## src/rtl/tu56_fe_tape_server.sv

```systemverilog
// tu56_fe_tape_server
//   Hardware front-end for the tu56 transport. Serves the transport's fe_rq
//   requests from a tape image held in Avalon-MM style memory (one tape line
//   per byte, low nibble), tracks the current line position and steps it
//   forward/reverse after every access.
//
// Ports
//   clk, reset          clock, asynchronous active-high reset
//   fe_rq[0:3]          {fe_rq[0],fe_rq[1]} motion (2=fwd, 3=rev, else none),
//                       fe_rq[2] transport has a line to write, fe_rq[3] wants a line
//   fe_readdata         [4]=WRTM (store all 4 bits), [3:0] line from transport
//   fe_address          transport register select, tied 0
//   fe_read/fe_write    one-cycle strobes towards the transport
//   fe_writedata        {4'b0, line} presented with fe_write
//   mem_*               Avalon-MM master (address = BASE + pos)
//   pos_load, pos_in    host seek, honoured only while idle, clamped to TAPE_LEN-1
//   pos                 current tape line position
//   eot                 sticky: a step was clamped at either end; cleared by pos_load
//   busy                FSM not idle
module tu56_fe_tape_server #(
  parameter int TAPE_LEN = 922512,
  parameter int AW       = 20,
  parameter int BASE     = 0
) (
  input  logic          clk,
  input  logic          reset,
  input  logic [0:3]    fe_rq,
  input  logic [4:0]    fe_readdata,
  output logic          fe_address,
  output logic          fe_read,
  output logic          fe_write,
  output logic [7:0]    fe_writedata,
  output logic [AW-1:0] mem_address,
  output logic          mem_read,
  output logic          mem_write,
  output logic [7:0]    mem_writedata,
  input  logic [7:0]    mem_readdata,
  input  logic          mem_waitrequest,
  input  logic          mem_readdatavalid,
  input  logic          pos_load,
  input  logic [AW-1:0] pos_in,
  output logic [AW-1:0] pos,
  output logic          eot,
  output logic          busy
);

  localparam logic [AW-1:0] LAST   = AW'(TAPE_LEN - 1);
  localparam logic [AW-1:0] BASE_A = AW'(BASE);

  typedef enum logic [3:0] {
    S_IDLE,
    S_TAKE,
    S_RMW_RD,
    S_RMW_WAIT,
    S_MWR,
    S_FETCH,
    S_FWAIT,
    S_GIVE,
    S_STEP
  } state_t;

  state_t     state;
  logic       prev_wr, prev_rd;
  logic       pend_wr, pend_rd;
  logic [1:0] mot_wr, mot_rd, mot;
  logic [2:0] data_keep;   // data bits of a non-WRTM write, waiting for the mark bit
  logic [1:0] motion_now;
  logic       wr_rise, rd_rise;
  logic       unused_bits;

  assign motion_now  = {fe_rq[0], fe_rq[1]};
  assign wr_rise     = fe_rq[2] & ~prev_wr;
  assign rd_rise     = fe_rq[3] & ~prev_rd;
  assign fe_address  = 1'b0;
  assign mem_address = BASE_A + pos;
  assign busy        = (state != S_IDLE);
  assign unused_bits = &{1'b0, mem_readdata[7:4]};

  always_ff @(posedge clk or posedge reset) begin
    if (reset) begin
      state         <= S_IDLE;
      prev_wr       <= 1'b0;
      prev_rd       <= 1'b0;
      pend_wr       <= 1'b0;
      pend_rd       <= 1'b0;
      mot_wr        <= 2'd0;
      mot_rd        <= 2'd0;
      mot           <= 2'd0;
      data_keep     <= 3'd0;
      fe_read       <= 1'b0;
      fe_write      <= 1'b0;
      fe_writedata  <= 8'h00;
      mem_read      <= 1'b0;
      mem_write     <= 1'b0;
      mem_writedata <= 8'h00;
      pos           <= '0;
      eot           <= 1'b0;
    end else begin
      prev_wr <= fe_rq[2];
      prev_rd <= fe_rq[3];

      case (state)
        S_IDLE: begin
          // A seek takes the cycle; any pending request starts on the next one.
          if (pos_load) begin
            pos <= (pos_in > LAST) ? LAST : pos_in;
            eot <= 1'b0;
          end else if (pend_wr) begin
            pend_wr <= 1'b0;
            mot     <= mot_wr;
            fe_read <= 1'b1;
            state   <= S_TAKE;
          end else if (pend_rd) begin
            pend_rd  <= 1'b0;
            mot      <= mot_rd;
            mem_read <= 1'b1;
            state    <= S_FETCH;
          end
        end
        S_TAKE: begin
          fe_read <= 1'b0;
          if (fe_readdata[4]) begin
            mem_writedata <= {4'b0, fe_readdata[3:0]};
            mem_write     <= 1'b1;
            state         <= S_MWR;
          end else begin
            // Plain data write keeps the mark bit already on tape.
            data_keep <= fe_readdata[2:0];
            mem_read  <= 1'b1;
            state     <= S_RMW_RD;
          end
        end
        S_RMW_RD: begin
          if (!mem_waitrequest) begin
            mem_read <= 1'b0;
            state    <= S_RMW_WAIT;
          end
        end
        S_RMW_WAIT: begin
          if (mem_readdatavalid) begin
            mem_writedata <= {4'b0, mem_readdata[3], data_keep};
            mem_write     <= 1'b1;
            state         <= S_MWR;
          end
        end
        S_MWR: begin
          if (!mem_waitrequest) begin
            mem_write <= 1'b0;
            state     <= S_STEP;
          end
        end
        S_FETCH: begin
          if (!mem_waitrequest) begin
            mem_read <= 1'b0;
            state    <= S_FWAIT;
          end
        end
        S_FWAIT: begin
          if (mem_readdatavalid) begin
            fe_writedata <= {4'b0, mem_readdata[3:0]};
            fe_write     <= 1'b1;
            state        <= S_GIVE;
          end
        end
        S_GIVE: begin
          fe_write <= 1'b0;
          state    <= S_STEP;
        end
        S_STEP: begin
          case (mot)
            2'd2: if (pos == LAST) eot <= 1'b1; else pos <= pos + AW'(1);
            2'd3: if (pos == '0)   eot <= 1'b1; else pos <= pos - AW'(1);
            default: ;
          endcase
          state <= S_IDLE;
        end
        default: state <= S_IDLE;
      endcase

      // Capture comes last so a new edge wins over a same-cycle clear.
      if (wr_rise) begin
        pend_wr <= 1'b1;
        mot_wr  <= motion_now;
      end
      if (rd_rise) begin
        pend_rd <= 1'b1;
        mot_rd  <= motion_now;
      end
    end
  end

endmodule
```

## config.mk

```make
export PLATFORM = asap7
export DESIGN_NAME = tu56_fe_tape_server
export DESIGN_NICKNAME = d
export VERILOG_FILES = /design/src/rtl/tu56_fe_tape_server.sv
export SDC_FILE = /design/constraint.sdc
export NUM_CORES = 1
export LEC_CHECK = 0
export ABC_CLOCK_PERIOD_IN_PS = 370
export BUFFER_PORTS_ARGS = -buffer_cell BUFx4_ASAP7_75t_R
export CAP_MARGIN = 10
export CORE_MARGIN = 2
export CORE_UTILIZATION = 56
export CORNER = BC
export DETAILED_ROUTE_END_ITERATION = 8
export PLACE_DENSITY = 0.83
export SYNTH_ARGS = -nofsm -noshare
export SYNTH_HDL_FRONTEND = slang
export SYNTH_SLANG_ARGS = --single-unit
```

## constraint.sdc

```tcl
# times in ps, capacitances in fF
create_clock -name clk -period 370 [get_ports clk]
set_input_delay 18.5 -clock clk [delete_from_list [all_inputs] [get_ports clk]]
set_output_delay 18.5 -clock clk [all_outputs]
set_load 5 [all_outputs]
```

# After elaboration in Yosys (flattened, before gate mapping)

Index checks and enable logic that the tools add are counted.

Bits in registers: 54
Input bits: 42
Word-level logic and storage cells: 131

$add $sub $neg: 2
Multiplexer cells: 46
Bitwise gates (word level): 6
Reduce and logical (&&, ||, !) cells: 26
Equal/unequal tests: 33
Order comparisons: 1

Operators by type and width:

| cell                                                  | number |
|---|---|
| two-way mux 20 bit                                    | 4 |
| one-hot mux 20 bit (2 select lines)                   | 2 |
| two-way mux 4 bit                                     | 8 |
| one-hot mux 4 bit (8 select lines)                    | 1 |
| inequality test 2 bit, second input constant          | 13 |
| adder 20 x 1 -> 20 bit, second input constant         | 1 |
| equality test 20 bit, second input constant           | 1 |
| greater-than comparator 20 bit, second input constant | 1 |
| logical NOT 20 bit                                    | 1 |
| subtractor 20 x 1 -> 20 bit, second input constant    | 1 |
| two-way mux 1 bit                                     | 19 |
| equality test 4 x 3 -> 1 bit, second input constant   | 4 |
| two-way mux 8 bit                                     | 2 |
| one-hot mux 8 bit (2 select lines)                    | 1 |
| inequality test 3 bit, second input constant          | 5 |
| nonzero test 2 bit                                    | 7 |
| AND reduction 3 bit                                   | 4 |
| AND reduction 5 bit                                   | 2 |
| equality test 4 x 2 -> 1 bit, second input constant   | 2 |
| one-hot mux 1 bit (2 select lines)                    | 4 |
| AND reduction 2 bit                                   | 4 |
| AND reduction 7 bit                                   | 1 |
| inequality test 2 x 1 -> 1 bit, second input constant | 3 |
| one-hot mux 1 bit (3 select lines)                    | 2 |
| other kinds (14)                                      | 21 |

# Logic depth before layout (Yosys ltp)

Gate-level depths: netlist (run 1).

Word-level depth: 4
Depth in mapped cells: 14
Gate-level depth less buffers: 10

# Worst setup path after synthesis (run 1)

OpenSTA, ideal clock, no wires.

Path kind: flip-flop to flip-flop
Start point: reg mot[0]
End point: reg pos[16]
Stages on the path, launching flop included: 15
Required time: 354.7 ps
Path buffers: 4
Setup slack: 34.3 ps
Data arrival time: 320.4 ps
Setup time: 15.3 ps
Path through: DFFASRHQNx1 -> BUFx3 -> OR2x6 -> INVx3 -> BUFx3 -> BUFx2 -> FAx1 -> BUFx2 -> AO211x2 -> AOI211x1 -> OR3x1 -> OA211x2 -> AO21x1 -> AO21x1 -> AOI22x1

Cells in the longest elaborated chain, start to end: 3
Elaborated cells between the ends (all ways): 8
Classes of those cells: 5 x eq/ne; 2 x mux; 1 x reduce/logical

Ends and longest elaborated chain:

| item                                                                              | RTL line | text |
|---|---|---|
| start, declared                                                                   | 65       | `logic [1:0] mot_wr, mot_rd, mot;` |
| start signal, assigned                                                            | 110      | `mot <= mot_wr;` |
| start signal, assigned                                                            | 115      | `mot <= mot_rd;` |
| equality test 2 bit                                                               | 170      | `case (mot)` |
| one-hot mux 20 bit (2 select lines), or another cell as far along                 | 170      |  |
| one-hot mux 20 bit (2 select lines) / AND reduction 5 bit (equally long branches) | n/a      |  |
| end signal, assigned                                                              | 106      | `pos <= (pos_in > LAST) ? LAST : pos_in;` |
| end, declared                                                                     | 42       | `output logic [AW-1:0] pos,` |

Parallel ways exist; a longest one is shown, timed or not.
A chain may end at the register's enable or synchronous reset.

# Worst setup path in the final report (run 1)

Start point: reg mot[1]
End point: reg pos[16]

Same word-level chain as after synthesis.

==> results of run 1 <==
==> area by class of cell <==
type	instances	area, um2	share of cell area (%)
Timing Repair Buffer	126	12.0	16.2
Tie cell	59	2.58	3.49
Multi-Input combinational cell	331	35.0	47.4
Sequential cell	50	19.0	25.6
Tap cell	76	2.22	3.00
Inverter	55	2.43	3.29
Clock inverter	2	0.175	0.237
Clock buffer	6	0.598	0.808
==> metrics by stage <==
step / setup slack (ps) / hold WS [ps] / power (mW)
floorplan: 34.3 / 8.53 / 1.58
global placement: 56.0 / 25.5 / 1.76
detailed placement: 51.9 / 25.6 / 1.78
CTS: 45.1 / 0.207 / 1.89
global route: 29.7 / 0.274 / 1.96
finish: 42.8 / 1.15 / 1.90
==> final timing paths <==
kind | depth (start not counted) | to | startpoint | slack, ps
max | 10 | pos[16] | mot[1] | 43
min | 3 | pos[14] | reset | 1
max reg2reg | 10 | pos[16] | mot[1] | 43
min reg2reg | 1 | mem_write | mem_write | 39
max in group asynchronous | 3 | mot[0] | reset | 327
min in group clk | 4 | pos[18] | pos_in[18] | 3
==> critical path, delay by kind of cell (launching register included) <==
family	cells	cell delay, ps
AOI/OAI and AO/OA	6	129
DFF	1	69
and+or+nand+nor	2	67
adders and majority gates	1	36
buffers and inverters	1	9
==> report_power, final <==
| group | switching, mW | leakage, nW | internal [mW] |
|---|---|---|---|
| Combinational | 0.650 | 34.9 | 0.597 |
| Sequential | 0.201 | 5.98 | 0.336 |
| Clock | 0.0720 | 0.576 | 0.0413 |
==> registers in the layout (all words and copies together), names as in the netlist, 2 cells and up <==
register / flops
data_keep: 3
fe_writedata: 4
mem_writedata: 4
mot: 2
mot_rd: 2
mot_wr: 2
pos: 20
state: 4
==> cells by family (layout without fill, tap and decap cells) <==
logic type,after synthesis,in the layout
other,2,59
buffers and inverters,127,189
AND/OR/NAND/NOR,167,167
adder cells (fa/ha/maj),1,1
XOR/XNOR,12,12
flip-flops,50,50
AO/OA/AOI/OAI,151,151
==> metal layers <==
metal / part of all wire [%] / track usage (%)
M7: 0 / 0
M6: 0 / 0
M5: 4.5 / 2.55
M4: 11 / 2.98
M3: 52 / 18.1
M2: 32 / 16.7
==> layout by cell type (no fill, tap or decap), drive strengths merged, types with 9 or more instances in the layout <==
cell	count
AND2	9
AND3	26
AND4	19
AO21	44
AOI21	17
BUF	132
DFFASRHQN	50
INV	57
NAND2	43
OA21	32
OA211	16
OAI21	15
OR2	12
OR3	24
OR4	12
OR5	9
TIEHI	50
TIELO	9
XNOR2	11
==> impl_metrics.tcl, run 1 <==
set metrics [dict create \
    grt_pass1_vias 4614 \
    fmax_mhz 3060 \
    timing.final.crit_period_ps 327 \
    path_class "register to register" \
    yosysUniqueCellTypes 41 \
    grtUsageTotal_pct 8.33 \
    finalSetupViolCount 0 \
    place_congestion 0.579 \
    synthSimpleGateAreaFrac_pct 25.5 \
    finalClockSkew_ps 5.26 \
    synth_compound_area_share_pct 27.5 \
    core_um2 107 \
    startpoint_type "register" \
    wl_m4_um 171 \
    holdBufCountCts 22 \
    slowest_stage "DFFASRHQNx1" \
    final_cells 705 \
    tritoncts "done" \
    ys_seq_area_share_pct 30.6 \
    dpl_cell_area_um2 71.0 \
    final_area_um2 73.9 \
    vias 5209 \
    cp_max_fo 23 \
    core.rowCount 38 \
    synth-xor-area-share_pct 3.10 \
    drive_above_1_share_pct 36.6 \
    synth-adder-area-share_pct 0.329 \
    vdd_drop_max_uv 11300 \
    hold_class "primary input to asynchronous set/reset pin" \
    crit_top_cell "AO21x1" \
    synth_top_cells_by_area "DFFASRHQNx1 (31%), BUFx2 (7.2%), NAND2x1 (6.1%)" \
    power_density_nw_per_um2 25700 \
    tightest_slew_ps 143 \
    numClockSinks 50 \
    nNetsFinal 671 \
    max_slew_margin_pct 55.4 \
    yosys_most_used_dff "DFFASRHQNx1" \
    ant_nets 0 \
    slew_viol_final 0 \
    cts_setup_buffers 0 \
    portBuffers 91 \
    grt_pass1_wl_um 2350 \
    syn_to_final_growth_pct 19.2 \
    drt-m2-wl_um 479 \
    grt_overflow_total 0 \
    wl_m3_um 787 \
    synthCells 510 \
    synthTopCellsByCount "BUFx2 (61), INVx1 (54), DFFASRHQNx1 (50), NAND2x1 (43), AO21x1 (40)" \
    fin_crit_sh_pct 88.4 \
    finalHoldViolCount 0 \
    ys_warn_count 1 \
    dp_hpwl_um 1150 \
    worstPathArrival_ps 358 \
    insertion_delay_ps 44 \
    grt_start_max_net_pins 51 \
    cp_data_required_time_ps 400 \
    fillers 589 \
    die-width_um 14.5 \
    final_util_pct 69.2 \
    drtIter0Drc 138 \
    syn_area_per_cell_um2 0.122 \
    yosysTopAreaCell "DFFASRHQNx1" \
    max_cap_viol_count 0 \
    cts_buffer_depth 2 \
    worstPathCellList "OR2x6, INVx3, FAx1, AO211x2, AOI211x1, OR3x1, OA211x2, AO21x1, AO21x1, AOI22x1" \
    io_pins 105 \
    cts_resized 0 \
    synth_comb_area_leader "compound AO/OA/AOI/OAI gates" \
    start_util_pct 58.0 \
    die_h_um 14.5 \
    ys_seq_elements 50 \
    syn_area_um2 62.0 \
    netlist.area_leader.share_pct 30.6 \
    drt_wl_total_um 1510 \
    drt-pass1-iter-count 4 \
    critPathCaptureType "register" \
    synth_most_common_cell "BUFx2" \
    ctsHtreeMaxLevel 2 \
    root_buffer "BUFx2" \
    wl_per_cell_um 2.14 \
    n_antenna_cell 0 \
    place_inst 667 \
    grt_setup_unrepaired "false" \
    die_area_um2 211 \
    setup-tns-final_ps 0 \
    status "finished clean" \
    ys_async_sr_fraction_pct 100 \
    cts_buffers 5 \
    leakagePower_nw 41.5 \
    drt-vias-per-instance 7.39 \
    critPathMaxStageDelay_ps 69 \
    clkSlewWorstSetupHoldPaths_ps 37 \
    drc 0 \
]
No activity file was read; power rests on OpenSTA's default activity.
==> run 2, diff against run 1 <==
--- a/config.mk
+++ b/config.mk
@@ -5,11 +5,12 @@
 export SDC_FILE = /design/constraint.sdc
 export NUM_CORES = 1
 export LEC_CHECK = 0
+export ABC_AREA = 1
 export ABC_CLOCK_PERIOD_IN_PS = 370
 export BUFFER_PORTS_ARGS = -buffer_cell BUFx4_ASAP7_75t_R
 export CAP_MARGIN = 10
 export CORE_MARGIN = 2
-export CORE_UTILIZATION = 56
+export CORE_UTILIZATION = 57
 export CORNER = BC
 export DETAILED_ROUTE_END_ITERATION = 8
 export PLACE_DENSITY = 0.83
==> impl_metrics.tcl, run 2 <==
set metrics [dict create \
    cts_buffer_depth 2 \
    leakagePower_nw 43.8 \
    path_class "register to register" \
    vdd_drop_max_uv 11700 \
    rrSetupSlack_ps 70 \
    power_density_nw_per_um2 31700 \
    syn_area_per_cell_um2 0.119 \
    slew_viol_final 0 \
    setup_ws_ps 70.2 \
    synth_top_cells_by_area "DFFASRHQNx1 (29%), OAI21x1 (7.3%), NOR2x1 (7.0%)" \
    n_antenna_cell 0 \
    clkSlewWorstSetupHoldPaths_ps 23 \
    portBuffers 91 \
    die_area_um2 217 \
    largest_reg_flops 20 \
    drc 0 \
    hold_class "primary input to register" \
    cts_resized 0 \
    drtIter0Drc 117 \
    synthCells 553 \
    tritoncts "done" \
    nNetsFinal 734 \
    reg2reg_depth 8 \
    status "finished clean" \
    vias 5063 \
    grtUsageTotal_pct 8.27 \
    setup-tns-final_ps 0 \
    startpoint_type "register" \
    cts_setup_buffers 0 \
    insertion_delay_ps 46 \
    io_pins 105 \
    grt_start_max_net_pins 51 \
    dp_slack_ps 75.9 \
    min-delay-start "pos_in[11]" \
    ys_warn_count 1 \
    die_h_um 14.7 \
    cp_data_required_time_ps 410 \
    start_util_pct 58.5 \
    grt_overflow_total 0 \
    netlist.area_leader.share_pct 28.8 \
    ys_seq_area_share_pct 28.8 \
    yosys_most_used_dff "DFFASRHQNx1" \
    critPathCaptureType "register" \
    numClockSinks 50 \
    drive_above_1_share_pct 31.6 \
    r2r_start "mot[0]" \
    drt-pass1-iter-count 2 \
    cts_buffers 5 \
    hold_depth 4 \
    drt-vias-per-instance 6.58 \
    whs_ps 1.40 \
    worstPathArrival_ps 340 \
    crit_top_cell "NAND2x1" \
    final_cell_mix "BUFx4 (96), INVx1 (72), NOR2x1 (53)" \
    grt_pass1_vias 4831 \
    core_um2 113 \
    holdPathEnd "pos[11]" \
    grt_setup_unrepaired "false" \
    finalClockSkew_ps 3.36 \
    fillers 602 \
    r2r-end "pos[7]" \
    finalSetupViolCount 0 \
    synthTopCellsByCount "INVx1 (72), NOR2x1 (53), NAND2x1 (51), DFFASRHQNx1 (50), AO21x1 (47)" \
    yosysTopAreaCell "DFFASRHQNx1" \
    ant_nets 0 \
    place_congestion 0.568 \
    cp_num_buf_inv 2 \
    max_cap_viol_count 0 \
    critPathMaxStageDelay_ps 64 \
    ys_async_sr_fraction_pct 100 \
    tightest_slew_ps 132 \
    drt_wl_total_um 1500 \
    critical_path.top_delay_family "simple AND/OR/NAND/NOR gates" \
    fmax_mhz 3340 \
    wl_per_cell_um 1.95 \
    syn_to_final_growth_pct 20.5 \
    cp_max_fo 30 \
    core.rowCount 39 \
    slowest_stage "DFFASRHQNx1" \
    timing.final.crit_period_ps 300 \
    die-width_um 14.7 \
    ctsHtreeMaxLevel 2 \
    largest-register "pos" \
    root_buffer "BUFx4" \
    layout_commonest_cell "BUFx4" \
    max_slew_margin_pct 58.7 \
    finalHoldViolCount 0 \
    grt_pass1_wl_um 2350 \
    fin_crit_sh_pct 81.0 \
    dp_hpwl_um 1200 \
    ys_seq_elements 50 \
    syn_area_um2 65.8 \
    yosysUniqueCellTypes 38 \
    worstPathCellList "NOR2x2, BUFx3, NAND3x1, NAND2x1, NAND2x2, INVx3, NAND2x1, OAI21x1" \
    synth_most_common_cell "INVx1" \
]
==> run 2: what timing repair did <==
item | 4_1_cts | 5_1_grt
endpoints found under the hold margin | 20 | 6
endpoints found under the setup margin | 0 | 0
hold buffers | 22 | 4
==> run 2: worst max path at each step <==
stage               to  slack (ps)  startpoint  cells after the start
2_1_floorplan  pos[12]         123      mot[0]                     13
3_3_place_gp    pos[9]          80      mot[1]                      8
3_5_place_dp    pos[5]          76      mot[1]                      8
4_1_cts        pos[11]          74      mot[1]                      8
5_1_grt        pos[11]          59      mot[1]                      8
6_report        pos[7]          70      mot[0]                      8
==> run 2: layout make-up <==
| class | instances | area, um2 | share of cell area, % |
|---|---|---|---|
| multi-input cells | 376 | 39.3 | 49.6 |
| inverters | 79 | 3.57 | 4.50 |
| flip-flops and latches | 50 | 19.0 | 23.9 |
| clock buffers | 6 | 0.744 | 0.938 |
| well taps | 78 | 2.27 | 2.87 |
| clock inverters | 2 | 0.423 | 0.533 |
| repair buffers | 120 | 11.4 | 14.4 |
| tie cells | 59 | 2.58 | 3.25 |
==> run 2: kinds of logic (layout without fill, tap and decap cells) <==
group                      after synthesis  in the layout  share of synthesized area, %
and+or+nand+nor                        201            201                          28.7
AOI/OAI and AO/OA                      143            143                          23.1
buffers and inverters                  125            207                          11.3
DFF                                     50             50                          28.8
xor gates and xnor gates                31             31                          7.58
other                                    2             59                         0.133
adders and majority gates                1              1                         0.310
==> run 2: metrics by stage <==
stage	instances	total power, mW	instance area, um2	util [%]
floorplan	610	2.12	68.3	-
global placement	736	2.36	76.2	67.7
detailed placement	736	2.38	76.2	67.7
CTS	766	2.52	79.0	70.2
global route	770	2.60	79.3	70.4
finish	770	2.52	79.3	70.4
==> run 2: layer usage <==
metal / global-route usage (%) / up-vias / wire length, um
M1: - / 1969 / -
M2: 16.2 / 2700 / 493
M3: 18.4 / 321 / 783
M4: 2.81 / 73 / 139
M5: 2.63 / 0 / 81
M6: 0 / 0 / 0
M7: 0 / - / 0
==> run 2: worst register-to-register path: stages, from the launching register on <==
cell and delay [ps]:
DFFASRHQNx1 64, NOR2x2 18, BUFx3 37, NAND3x1 32, NAND2x1 16, NAND2x2 45, INVx3 46, NAND2x1 27
OAI21x1 10
==> run 2: power by group <==
group | total [mW] | switching, mW | internal (mW)
clock network | 0.131 | 0.0755 | 0.0560
registers | 0.459 | 0.124 | 0.335
logic | 1.93 | 1.10 | 0.829
